$ cat config.mk
export PLATFORM = asap7
export DESIGN_NAME = rvx_uart_tx_fifo_flat
export DESIGN_NICKNAME = d
export VERILOG_FILES = /design/src/rtl/rvx_uart_tx_fifo_if.sv /design/src/rtl/rvx_uart_tx_fifo.sv /design/src/flat_wrapper.sv
export SDC_FILE = /design/constraint.sdc
export NUM_CORES = 1
export LEC_CHECK = 0
export CAP_MARGIN = 20
export CORE_MARGIN = 1
export CORE_UTILIZATION = 35
export CORNER = BC
export CTS_CLUSTER_DIAMETER = 40
export CTS_CLUSTER_SIZE = 28
export DETAILED_ROUTE_END_ITERATION = 16
export DONT_BUFFER_PORTS = 1
export SLEW_MARGIN = 0
export SYNTH_ARGS = -nofsm -noshare
export SYNTH_HDL_FRONTEND = slang
export SYNTH_SLANG_ARGS = --single-unit
$ cat constraint.sdc
# times in ps, capacitances in fF
create_clock -name clock -period 380 [get_ports clock]
set_input_delay 76 -clock clock [delete_from_list [all_inputs] [get_ports clock]]
set_output_delay 76 -clock clock [all_outputs]
set_load 2 [all_outputs]
$ cat src/rtl/rvx_uart_tx_fifo_if.sv
// IO-bus port bundle shared by the CPU-facing and UART-facing sides of the transmit buffer.
// The master issues address and strobes; the slave returns data and single-cycle acks.
interface rvx_uart_tx_fifo_if;
   logic [4:0]  rw_address;
   logic [31:0] read_data;
   logic        read_request;
   logic        read_response;
   logic [7:0]  write_data;
   logic        write_request;
   logic        write_response;

   modport master (
      output rw_address,
      output read_request,
      output write_data,
      output write_request,
      input  read_data,
      input  read_response,
      input  write_response
   );

   modport slave (
      input  rw_address,
      input  read_request,
      input  write_data,
      input  write_request,
      output read_data,
      output read_response,
      output write_response
   );
endinterface

$ cat src/rtl/rvx_uart_tx_fifo.sv
// Transmit buffer in front of rvx_uart: CPU pushes bytes into a FIFO, and a drain FSM
// polls the UART READY register and writes each byte to WDATA without CPU involvement.
module rvx_uart_tx_fifo #(
   parameter int FIFO_DEPTH = 16,
   parameter int PTR_WIDTH  = 4
) (
   input  logic               clock,
   input  logic               reset_n,
   rvx_uart_tx_fifo_if.slave  cpu,
   rvx_uart_tx_fifo_if.master uart
);
   localparam logic [4:0] ADDR_TXDATA     = 5'h00;
   localparam logic [4:0] ADDR_STATUS     = 5'h04;
   localparam logic [4:0] ADDR_UART_WDATA = 5'h00;
   localparam logic [4:0] ADDR_UART_READY = 5'h08;
   localparam logic [PTR_WIDTH:0] LEVEL_FULL = (PTR_WIDTH + 1)'(FIFO_DEPTH);

   typedef enum logic [2:0] {
      IDLE,
      POLL,
      POLL_WAIT,
      WRITE,
      WRITE_WAIT
   } state_t;

   state_t                 state_reg, state_next;
   logic [7:0]             mem [FIFO_DEPTH];
   logic [7:0]             head_reg;
   logic [PTR_WIDTH-1:0]   wr_ptr_reg, rd_ptr_reg;
   logic [PTR_WIDTH:0]     level_reg, level_next;
   logic                   overflow_reg, overflow_next;
   logic [31:0]            read_data_reg, read_data_next, status_word;
   logic                   read_response_reg, write_response_reg;
   logic                   full, empty, push_req, push, pop, status_read;
   logic                   ready_bits_unused;

   assign full        = (level_reg == LEVEL_FULL);
   assign empty       = (level_reg == '0);
   assign push_req    = cpu.write_request && (cpu.rw_address == ADDR_TXDATA);
   // A pop on the same edge never makes room for a push into a full FIFO.
   assign push        = push_req && !full;
   assign pop         = (state_reg == WRITE);
   assign status_read = cpu.read_request && (cpu.rw_address == ADDR_STATUS);

   assign ready_bits_unused = ^uart.read_data[31:1];

   always_comb begin
      status_word                    = '0;
      status_word[5 +: PTR_WIDTH+1]  = level_reg;
      status_word[2]                 = overflow_reg;
      status_word[1]                 = full;
      status_word[0]                 = empty;
   end

   always_comb begin
      level_next = level_reg;
      case ({push, pop})
         2'b10:   level_next = level_reg + 1'b1;
         2'b01:   level_next = level_reg - 1'b1;
         default: level_next = level_reg;
      endcase
   end

   // A dropped push in the same cycle as a STATUS read leaves overflow set.
   always_comb begin
      overflow_next = overflow_reg;
      if (status_read) begin
         overflow_next = 1'b0;
      end
      if (push_req && full) begin
         overflow_next = 1'b1;
      end
   end

   always_comb begin
      read_data_next = '0;
      if (status_read) begin
         read_data_next = status_word;
      end
   end

   // Storage array with registered head read; rd_ptr is stable from POLL through WRITE.
   always_ff @(posedge clock) begin
      if (push) begin
         mem[wr_ptr_reg] <= cpu.write_data;
      end
      head_reg <= mem[rd_ptr_reg];
   end

   always_ff @(posedge clock or negedge reset_n) begin
      if (!reset_n) begin
         wr_ptr_reg         <= '0;
         rd_ptr_reg         <= '0;
         level_reg          <= '0;
         overflow_reg       <= 1'b0;
         read_data_reg      <= '0;
         read_response_reg  <= 1'b0;
         write_response_reg <= 1'b0;
      end else begin
         if (push) begin
            wr_ptr_reg <= wr_ptr_reg + 1'b1;
         end
         if (pop) begin
            rd_ptr_reg <= rd_ptr_reg + 1'b1;
         end
         level_reg          <= level_next;
         overflow_reg       <= overflow_next;
         read_data_reg      <= read_data_next;
         read_response_reg  <= cpu.read_request;
         write_response_reg <= cpu.write_request;
      end
   end

   assign cpu.read_data      = read_data_reg;
   assign cpu.read_response  = read_response_reg;
   assign cpu.write_response = write_response_reg;

   always_ff @(posedge clock or negedge reset_n) begin
      if (!reset_n) begin
         state_reg <= IDLE;
      end else begin
         state_reg <= state_next;
      end
   end

   // Moore outputs: exactly one UART strobe is ever outstanding.
   always_comb begin
      state_next         = state_reg;
      uart.rw_address    = '0;
      uart.read_request  = 1'b0;
      uart.write_request = 1'b0;
      uart.write_data    = '0;
      case (state_reg)
         IDLE: begin
            if (!empty) begin
               state_next = POLL;
            end
         end
         POLL: begin
            uart.rw_address   = ADDR_UART_READY;
            uart.read_request = 1'b1;
            state_next        = POLL_WAIT;
         end
         POLL_WAIT: begin
            uart.rw_address = ADDR_UART_READY;
            if (uart.read_response) begin
               state_next = uart.read_data[0] ? WRITE : POLL;
            end
         end
         WRITE: begin
            uart.rw_address    = ADDR_UART_WDATA;
            uart.write_data    = head_reg;
            uart.write_request = 1'b1;
            state_next         = WRITE_WAIT;
         end
         WRITE_WAIT: begin
            uart.rw_address = ADDR_UART_WDATA;
            if (uart.write_response) begin
               state_next = IDLE;
            end
         end
         default: begin
            state_next = IDLE;
         end
      endcase
   end
endmodule

$ cat src/flat_wrapper.sv
// flat-port wrapper written by rule: the top's interface ports become plain ports
module rvx_uart_tx_fifo_flat 
#(
   parameter int FIFO_DEPTH = 16,
   parameter int PTR_WIDTH  = 4
)
  (clock, reset_n, cpu_rw_address, cpu_read_request, cpu_write_data, cpu_write_request, cpu_read_data, cpu_read_response, cpu_write_response, uart_rw_address, uart_read_request, uart_write_data, uart_write_request, uart_read_data, uart_read_response, uart_write_response);
  rvx_uart_tx_fifo_if cpu_i ();
  rvx_uart_tx_fifo_if uart_i ();
  input  logic clock;
  input  logic reset_n;
  input wire logic [$bits(cpu_i.rw_address)-1:0] cpu_rw_address;
  input wire logic [$bits(cpu_i.read_request)-1:0] cpu_read_request;
  input wire logic [$bits(cpu_i.write_data)-1:0] cpu_write_data;
  input wire logic [$bits(cpu_i.write_request)-1:0] cpu_write_request;
  output wire logic [$bits(cpu_i.read_data)-1:0] cpu_read_data;
  output wire logic [$bits(cpu_i.read_response)-1:0] cpu_read_response;
  output wire logic [$bits(cpu_i.write_response)-1:0] cpu_write_response;
  output wire logic [$bits(uart_i.rw_address)-1:0] uart_rw_address;
  output wire logic [$bits(uart_i.read_request)-1:0] uart_read_request;
  output wire logic [$bits(uart_i.write_data)-1:0] uart_write_data;
  output wire logic [$bits(uart_i.write_request)-1:0] uart_write_request;
  input wire logic [$bits(uart_i.read_data)-1:0] uart_read_data;
  input wire logic [$bits(uart_i.read_response)-1:0] uart_read_response;
  input wire logic [$bits(uart_i.write_response)-1:0] uart_write_response;
  assign cpu_i.rw_address = cpu_rw_address;
  assign cpu_i.read_request = cpu_read_request;
  assign cpu_i.write_data = cpu_write_data;
  assign cpu_i.write_request = cpu_write_request;
  assign cpu_read_data = cpu_i.read_data;
  assign cpu_read_response = cpu_i.read_response;
  assign cpu_write_response = cpu_i.write_response;
  assign uart_rw_address = uart_i.rw_address;
  assign uart_read_request = uart_i.read_request;
  assign uart_write_data = uart_i.write_data;
  assign uart_write_request = uart_i.write_request;
  assign uart_i.read_data = uart_read_data;
  assign uart_i.read_response = uart_read_response;
  assign uart_i.write_response = uart_write_response;
  rvx_uart_tx_fifo #(.FIFO_DEPTH(FIFO_DEPTH), .PTR_WIDTH(PTR_WIDTH)) u_core (.clock(clock), .reset_n(reset_n), .cpu(cpu_i), .uart(uart_i));
endmodule
After elaboration in Yosys (flattened, before gate mapping) --
Memories as Yosys holds them, arrays and structs flattened. A register that Yosys moved wholly into a read port is not among the register bits. Cells that the tools add are included.
Cells by class: div/mod/pow operators 0, $mul 0, bitwise operators 0, multiplexer cells 15, shift operators 0, reduce and logical (&&, ||, !) cells 12, $lt $le $gt $ge 0, equal/unequal tests 11, add/sub/neg operators 4
Operators by type and width (count):
- 3-bit case mux with 5 select lines | 1
- 5-bit logical NOT | 2
- 10-bit 2-to-1 mux | 1
- 5-bit case mux with 2 select lines | 1
- 3-bit 2-to-1 mux | 3
- 4-bit by 1-bit adder with 4-bit output (second input constant) | 2
- 8-bit 2-to-1 mux | 1
- 3-bit by 2-bit equality test with 1-bit output (second input constant) | 2
- 1-bit 2-to-1 mux | 6
- 2-bit inequality test (second input constant) | 3
- 5-bit by 1-bit adder with 5-bit output (second input constant) | 1
- 5-bit by 3-bit equality test with 1-bit output (second input constant) | 1
- 5-bit equality test (second input constant) | 1
- 5-bit by 1-bit subtractor with 5-bit output (second input constant) | 1
- 1-bit logical AND | 4
- 4-bit 2-to-1 mux | 1
- 2-bit nonzero test | 2
- 3-bit by 1-bit equality test with 1-bit output (second input constant) | 1
- 3-bit equality test (second input constant) | 1
- 3-bit logical NOT | 1
- 3-bit AND reduction | 1
- 2-bit by 1-bit equality test with 1-bit output (second input constant) | 1
- 2-bit equality test (second input constant) | 1
- 2-bit 2-to-1 mux | 1
- other kinds (2) | 2
Word-level totals: bits in writable memories 128, memory bits (read-only) 0, word-level logic and storage cells 51, latch bits 0, flip-flop bits (word level) 29, bits of input ports 51, memories kept 1
Memories:
- u_core.mem | depth 16, width 8, read ports 1, clocked after Yosys merged registers in 1, wr ports 1, RTL line rvx_uart_tx_fifo.sv:27 | logic [7:0] mem [FIFO_DEPTH];

Longest topological paths before layout --
Gate-level depths: netlist of run 1.
word-level depth 5, depth in mapped cells 11, depth with buffers taken out 11

Least setup slack after synthesis of run 1 --
Ideal clock, no wire load.
kind input port to flip-flop, from input port cpu_rw_address[4], to register u_core.level_reg[3], path slack 58.9 ps, data required time 365.3 ps, arrival time 306.4 ps, setup time 14.7 ps, buffers on the path 1, stages 11, cell sequence OR4x1 -> OR3x2 -> BUFx6f -> OAI21x1 -> INVx1 -> FAx1 -> INVx1 -> FAx1 -> OR4x1 -> OA21x2 -> XOR2x2
On the way: longest elaborated chain between the ends 5, elaborated cells between the ends (all ways) 7, those cells by class eq/ne (2); mux (1); reduce/logical (4)
Ends and longest elaborated chain:
- from (decl) | RTL line flat_wrapper.sv:12 | input wire logic [$bits(cpu_i.rw_address)-1:0] cpu_rw_address;
- 5-bit logical NOT * | RTL line rvx_uart_tx_fifo.sv:39 | assign push_req = cpu.write_request && (cpu.rw_address == ADDR_TXDATA);
- 1-bit logical AND * | RTL line rvx_uart_tx_fifo.sv:39
- 1-bit logical AND * | RTL line rvx_uart_tx_fifo.sv:41 | assign push = push_req && !full;
- 2-bit by 1-bit equality test with 1-bit output / 2-bit equality test (equally long branches) | RTL line rvx_uart_tx_fifo.sv:57 | case ({push, pop})
- 5-bit case mux with 2 select lines / 2-bit nonzero test (equally long branches)
- to (signal assigned) | RTL line rvx_uart_tx_fifo.sv:106 | level_reg <= level_next;
- to (decl) | RTL line rvx_uart_tx_fifo.sv:30 | logic [PTR_WIDTH:0] level_reg, level_next;
Every way passes the cells marked *; elsewhere a longest branch is shown, timed or not. A chain may end at the register's enable or synchronous reset.

Worst setup path in the final report of run 1 --
from register u_core.state_reg[2], to register u_core.level_reg[3]
On the way: longest elaborated chain between the ends 3, elaborated cells between the ends (all ways) 5, those cells by class eq/ne (3); mux (1); reduce/logical (1)
Ends and longest elaborated chain:
- from (decl) | RTL line rvx_uart_tx_fifo.sv:26 | state_t state_reg, state_next;
- from (signal assigned) | RTL line rvx_uart_tx_fifo.sv:122 | state_reg <= state_next;
- 3-bit by 2-bit equality test with 1-bit output * | RTL line rvx_uart_tx_fifo.sv:42 | assign pop = (state_reg == WRITE);
- 2-bit by 1-bit equality test with 1-bit output / 2-bit equality test (equally long branches) | RTL line rvx_uart_tx_fifo.sv:57
- 5-bit case mux with 2 select lines / 2-bit nonzero test (equally long branches)
Marks and branches as above.

==> reports/qor.csv, run 1 <==
stage,metric,value,unit
run_status,status,finished clean,
placed_design,portBuffers,0,
sta,final.period_utilization,81.68,%
global_route,grt_pass1_wl,3.145,mm
cts,clk_latency,65,ps
cells_and_area,fin_cells,979,
worst_setup_path,worstPathArrival,360,ps
global_route,grt_use_total,6.102,%
sta,tns,0,ps
routing,dr.pass1.iters,4,
cts,clock-root-buffer,BUFx4,
floorplan,io_pins,100,
cells_and_area,fin_nets,887,
cells_and_area,multiInputGateArea,51.88,um2
sta,fin_crit,310.4,ps
worst_setup_path,critPathMaxFanout,8,
synth,synth.distinct_cells,36,
routing,vias,6796,
power,ir_drop,0.006328,V
worst_setup_path,worst_path_max_delay_cell,DFFASRHQNx1,
synth,ys_seq_area_share,43.63,%
routing,wl_per_cell,2.062,um
synth,yosysWarnings,1,
routing,via_per_inst,6.942,
global_route,grt_max_degree,64,
worst_setup_path,cp-end-kind,register,
sta,setup_viol,0,
global_route,grt_overflow,0,
synth,synth_area_leader_cell,DFFHQNx1,
cts,cts_max_level,4,
sta,rsz0062_at_grt,no,
cts,cts_tree,done,
synth,synthTopCellsByArea,"DFFHQNx1 35%, NAND2x1 18%, OA21x2 12%, DFFASRHQNx1 9.0%, BUFx2 4.0%",
worst_setup_path,critical_path.cell_chain,INVx1 > OR3x1 > INVx1 > OAI21x1 > INVx1 > FAx1 > INVx1 > FAx1 > OR4x1 > OA21x2 > XOR2x2,
cells_and_area,seqCellArea,49.89,um2
synth,netlist.area_leader.share,34.68,%
cells_and_area,n_fill_cell,1522,
sta,slew_headroom,45.51,%
power,power_density,18520,mW/mm2
routing,drc_errors,0,
sta,skew,6.084,ps
floorplan,core-area,321.4,um2
synth,avgSynthCellArea,0.1345,um2
placed_design,dp_cells,944,
worst_setup_path,startpoint_type,register,
cts,clk_pin_slew,14,ps
routing,ant_nets,0,
worst_hold_path,hold_class,in -> reg,
worst_setup_path,worstPathRequired,429,ps
placed_design,post-dp-hpwl,1.333,mm
global_route,grt_pass1_vias,6041,
cts,cts_buffer_depth,2,
floorplan,die_x,20.08,um
worst_setup_path,critPathBufInv,4,
worst_setup_path,path_class,reg -> reg,
synth,synth_ff_type,DFFHQNx1,
worst_setup_path,cpMostUsedCell,INVx1,
sta,tightestPinTransition,174.4,ps
cells_and_area,area_growth,3.162,%
floorplan,fp-row-count,66,
cells_and_area,largest_register_ffs,128,
cts,cts_resized,0,
floorplan,chipHeight,20.08,um
placed_design,gp_congestion,0.5349,
cts,cts_sinks,163,
synth,synth_area,114.4,um2
cells_and_area,drive_gt1_share,30.46,%
cells_and_area,num_antenna_cells,0,
floorplan,start_util,35.58,%
worst_setup_path,crit_family,buffers and inverters,
run,drv_cap,0,
sta,slew_viol_final,0,
routing,totalWireLength,2.019,mm
cells_and_area,final_util,36.70,%
cts,cts_buffers,17,
routing,drtIter0Drc,167,
synth,syn_inst,850,
sta,clock.fmax,3222,MHz
sta,final-hold-violation-count,0,
power,p_leak,74.13,nW
worst_setup_path,critical-path-max-stage-delay,54,ps
synth,ys_ff_latch,163,
floorplan,dieArea,403.0,um2
synth,async_flop_share,16.56,%
## metal layers
| metal | vias up | GRT usage, % | routed length, um |
|---|---|---|---|
| M1 | 2687 | - | - |
| M2 | 3776 | 16.37 | 962 |
| M3 | 278 | 10.40 | 871 |
| M4 | 55 | 1.712 | 140 |
| M5 | 0 | 1.595 | 45 |
| M6 | 0 | 0 | 0 |
| M7 | - | 0 | 0 |
## area by class of cell
class	instances	area share, %
clock buffer	20	3.794
tap	132	3.263
clock inverter	12	1.669
tie	55	2.039
sequential	163	42.29
timing repair buffer	7	0.4820
multi-input combinational	524	43.97
inverter	66	2.484
## cells in the mapped netlist (2+ instances only)
library cell	number
OR2x2	3
BUFx4f	2
OR4x1	14
BUFx6f	12
AND3x1	7
DFFHQNx1	136
NAND2x1	235
AO21x1	6
AO33x2	15
NOR2x1	13
AOI21x1	2
DFFASRHQNx1	27
OR5x1	10
AND2x2	12
INVx1	64
OA33x2	4
FAx1	2
BUFx2	62
XNOR2x2	9
OA21x2	137
OA211x2	34
BUFx12f	8
OR3x1	13
BUFx3	11
## stage by stage
step           power (mW)  hold slack [ps]  setup slack (ps)  area, um2
2_1_floorplan       1.494            38.73             58.90      116.7
3_3_place_gp        1.547            40.22             66.74      111.3
3_5_place_dp        1.550            40.21             66.62      111.3
4_1_cts             2.194            9.262             70.86      118.0
5_1_grt             2.250            5.533             57.46      118.0
6_report            2.185            8.802             69.62      118.0
## repair_timing
item | 4_1_cts | 5_1_grt
hold endpoints to repair | 29 | 0
hold buffers | 3 | 0
setup buffers | 0 | 0
## worst paths after layout
check / from / to / slack [ps] / cells past startpoint
hold reg to reg: u_core.overflow_reg / u_core.overflow_reg / 41 / 1
min in group asynchronous: reset_n / u_core.cpu.read_data[0] / 25 / 1
hold / removal: cpu_write_request / u_core.cpu.write_response / 9 / 1
setup reg to reg: u_core.state_reg[2] / u_core.level_reg[3] / 70 / 11
setup / recovery: u_core.state_reg[2] / u_core.level_reg[3] / 70 / 11
max in group asynchronous: reset_n / u_core.wr_ptr_reg[0] / 333 / 1
## cells by family after synthesis
| family | Yosys count | share of synthesized area (%) |
|---|---|---|
| buffers and inverters | 161 | 10.93 |
| AND/OR/NAND/NOR | 312 | 24.60 |
| other | 2 | 0.07650 |
| XOR/XNOR | 10 | 1.403 |
| AO/OA/AOI/OAI | 200 | 19.01 |
| flip-flops | 163 | 43.63 |
| adder cells (fa/ha/maj) | 2 | 0.3570 |
## where the power goes
part / switching, mW / internal [mW]
Clock: 0.292 / 0.363
Combinational: 0.365 / 0.328
Sequential: 0.0903 / 0.746
Total: 0.748 / 1.44
## layout by cell type (no fill, tap or decap), types with 2 or more instances in the layout
master,n
OA211x2,34
AND2x2,12
OR4x1,14
CKINVDCx6p67,3
AOI21x1,2
NAND2x1,235
BUFx3,4
OA33x2,4
INVx6,3
BUFx2,3
OR5x1,10
FAx1,2
OA21x2,137
INVx1,64
INVx5,4
TIEHIx1,27
DFFHQNx1,136
AO21x1,6
BUFx10,16
DFFASRHQNx1,27
NOR2x1,13
AO33x2,15
TIELOx1,28
AND3x1,7
OR2x2,3
BUFx24,2
OR3x1,13
INVx3,2
XNOR2x2,9
Note: power is estimated with default switching activity, not from simulation.
==> run 2, diff against run 1 <==
--- a/config.mk
+++ b/config.mk
@@ -5,6 +5,7 @@
 export SDC_FILE = /design/constraint.sdc
 export NUM_CORES = 1
 export LEC_CHECK = 0
+export ABC_AREA = 1
 export CAP_MARGIN = 20
 export CORE_MARGIN = 1
 export CORE_UTILIZATION = 35
==> constraint.sdc (replaced) <==
# times in ps, capacitances in fF
create_clock -name clock -period 300 [get_ports clock]
set_input_delay 60 -clock clock [delete_from_list [all_inputs] [get_ports clock]]
set_output_delay 60 -clock clock [all_outputs]
set_load 2 [all_outputs]
==> run 2 against run 1 <==
  * Clock-buffer cell count fell by 1
  * Largest power group is now combinational cells
  * Highest routed layer unchanged
  * Critical path depth shrank 6
  * Core utilization grew 1.4 points
  * First-iteration DRC count fell by 48%
  * Via count increased by 19%
  * Combinational power rose by 73%
  * Flip-flop and latch count stayed put
==> reports/qor.csv, run 2 <==
stage,metric,value,unit,change
run_status,status,finished clean,,
run,drv_cap,0,,unchanged
synth,ys_ff_latch,163,,unchanged
routing,ant_nets,0,,unchanged
sta,slew_headroom,44.04,%,-1.5 points
synth,synth.distinct_cells,30,,-17%
global_route,grt_overflow,0,,unchanged
cts,cts_buffers,17,,unchanged
routing,drc_errors,0,,unchanged
routing,totalWireLength,2.573,mm,+27%
synth,netlist.area_leader.share,31.19,%,-3.5 points
synth,synth_top_cells_by_count,"283 x OAI21x1, 169 x INVx1, 136 x DFFHQNx1, 78 x BUFx2, 75 x NAND2x1",,
worst_setup_path,worst_path_max_delay_cell,DFFASRHQNx1,,
cells_and_area,mostFrequentLayoutCells,"283 x OAI21x1, 167 x INVx1, 136 x DFFHQNx1",,
power,power_density,21870,mW/mm2,+18%
floorplan,dieArea,443.6,um2,+10%
floorplan,io_pins,100,,unchanged
power,p_total,2.991,mW,+37%
sta,final.period_utilization,95.94,%,
worst_setup_path,critical-path-max-stage-delay,48,ps,-6 ps
cts,clock-root-buffer,BUFx4,,
floorplan,fp-row-count,70,,+6.1%
cts,clk_latency,64,ps,about the same
routing,dr.pass1.iters,3,,-1
synth,avgSynthCellArea,0.1268,um2,-5.8%
routing,via_per_inst,6.868,,-1.1%
cells_and_area,final_common_cell,OAI21x1,,
power,ir_drop,0.007956,V,+26%
placed_design,dp_cells,1136,,+20%
synth,async_flop_share,16.56,%,unchanged
sta,fin_crit,287.8,ps,
routing,wl_per_cell,2.188,um,+6.1%
power,p_leak,81.46,nW,+9.9%
global_route,grt_max_degree,67,,+4.7%
sta,tightestPinTransition,179.1,ps,+4.698 ps
cells_and_area,largest_register_ffs,128,,unchanged
sta,tns,0,ps,unchanged
cts,cts_sinks,163,,unchanged
cts,cts_tree,done,,
cts,clk_pin_slew,14,ps,about the same
worst_hold_path,hold_class,in -> reg,,
sta,rsz0062_at_grt,no,,
synth,synthTopCellsByArea,"DFFHQNx1 31%, OAI21x1 26%, DFFASRHQNx1 8.0%, INVx1 5.8%, NAND2x1 5.2%",,
global_route,grt_pass1_vias,7161,,+19%
cells_and_area,drive_gt1_share,11.78,%,-19 points
routing,drtIter0Drc,87,,-48%
cells_and_area,n_fill_cell,1778,,+17%
worst_setup_path,worstPathRequired,240,ps,-189 ps
cells_and_area,seqCellArea,49.89,um2,unchanged
floorplan,die_x,21.06,um,+4.9%
sta,slew_viol_final,0,,unchanged
placed_design,post-dp-hpwl,1.703,mm,+28%
worst_setup_path,startpoint_type,register,,
cells_and_area,area_growth,7.510,%,
placed_design,portBuffers,0,,unchanged
synth,yosysWarnings,1,,unchanged
cells_and_area,final_area,136.7,um2,+16%
cells_and_area,fin_nets,1076,,+21%
floorplan,core-area,359.3,um2,+12%
worst_setup_path,critPathMaxFanout,11,,+3
sta,clock.fmax,3474,MHz,
cells_and_area,fin_cells,1176,,+20%
synth,synth_area,127.2,um2,+11%
floorplan,chipHeight,21.06,um,+4.9%
synth,synth_ff_type,DFFHQNx1,,
placed_design,dpl_cell_area,129.6,um2,+16%
cells_and_area,num_antenna_cells,0,,unchanged
global_route,grt_use_total,7.267,%,+1.2 points
cells_and_area,multiInputGateArea,62.94,um2,+21%
synth,synthMostInstantiatedCell,OAI21x1,,
sta,setup_ws,12.18,ps,-57.44 ps
placed_design,pre_cts_ws,16.78,ps,-49.84 ps
global_route,grt_pass1_wl,3.964,mm,+26%
worst_setup_path,path_class,reg -> out,,
sta,final-hold-violation-count,0,,unchanged
synth,synth_area_leader_cell,DFFHQNx1,,
cts,cts_buffer_depth,2,,unchanged
worst_setup_path,critPathBufInv,3,,-1
worst_setup_path,critical_path.cell_chain,INVx1 > AND3x1 > BUFx3 > INVx4 > NOR2x1,,
worst_setup_path,crit_family,buffers and inverters,,
sta,setup_viol,0,,unchanged
synth,ys_seq_area_share,39.23,%,-4.4 points
routing,vias,8077,,+19%
synth,syn_inst,1003,,+18%
floorplan,start_util,35.40,%,-0.18 points
cts,cts_max_level,4,,unchanged
worst_setup_path,cp-end-kind,output pin,,
placed_design,gp_congestion,0.5329,,-0.37%
worst_setup_path,worstPathArrival,228,ps,-132 ps
sta,skew,4.470,ps,-1.615 ps
[run 2: cell count changes after synthesis, moves of 15 or more]
| cell | before | now |
|---|---|---|
| OAI21x1 | 1 | 283 |
| NAND2x1 | 235 | 75 |
| OA21x2 | 137 | 15 |
| INVx1 | 64 | 169 |
| AO21x1 | 6 | 71 |
| AOI21x1 | 2 | 37 |
| OA211x2 | 34 | 0 |
| NOR2x1 | 13 | 37 |
| BUFx2 | 62 | 78 |
| AO33x2 | 15 | 0 |
| NAND2x2 | 0 | 15 |
[run 2: report_power, final]
group | switching (mW) | internal, mW
registers | 0.0551 | 0.917
logic | 0.833 | 0.370
clock network | 0.377 | 0.438
total | 1.27 | 1.72
[run 2: cells by family after synthesis]
kind of cell	count (synthesis)	synth area share [%]
compound gates	413	36.26
xor+xnor	7	0.8828
fa+ha+maj	2	0.3210
buf+inv	259	11.25
flops	163	39.23
other cells	2	0.06879
simple gates	157	11.98
[run 2: path summary, 6_finish.rpt]
kind | start | slack (ps) | cells past startpoint | endpoint
max in group asynchronous | reset_n | 269 | 1 | u_core.cpu.read_data[6]
max reg2reg | u_core.level_reg[3] | 21 | 13 | u_core.level_reg[3]
max | u_core.state_reg[0] | 12 | 5 | uart_write_data[0]
min reg2reg | u_core.mem[12][5] | 42 | 3 | u_core.mem[12][5]
min | uart_read_response | 6 | 3 | u_core.state_reg[1]
min in group asynchronous | reset_n | 8 | 1 | u_core.state_reg[1]
[run 2: what timing repair did]
action	in CTS	in global routing
setup buffers	0	1
gates resized for setup	2	2
setup endpoints to repair	8	8
endpoints found under the hold margin	31	0
hold buffers	7	0
[run 2: metal layers]
| layer | wire length (um) | global-route usage [%] | vias to the layer above |
|---|---|---|---|
| M1 | - | - | 3179 |
| M2 | 1108 | 17.86 | 4550 |
| M3 | 1240 | 14.16 | 296 |
| M4 | 179 | 2.017 | 52 |
| M5 | 45 | 1.397 | 0 |
| M6 | 0 | 0 | 0 |
| M7 | 0 | 0 | - |
[run 2: metrics by stage]
| step | hold WS (ps) | util (%) |
|---|---|---|
| finish | 5.883 | 38.06 |
| global route | 2.546 | 38.06 |
| CTS | 2.821 | 38.01 |
| detailed placement | 41.36 | 36.07 |
| global placement | 40.93 | 36.07 |
| floorplan | 40.35 | - |
[run 2: cell type report]
| class | instances | area share, % |
|---|---|---|
| tap | 140 | 2.986 |
| multi-input combinational | 579 | 46.04 |
| clock buffer | 19 | 3.103 |
| sequential | 163 | 36.49 |
| timing repair buffer | 34 | 2.357 |
| tie | 55 | 1.760 |
| inverter | 173 | 5.663 |
| clock inverter | 13 | 1.600 |
[run 2: tightest hold or removal path, stage by stage]
cell and delay, ps:
INVx1 4, NAND2x1 11, OAI21x1 7
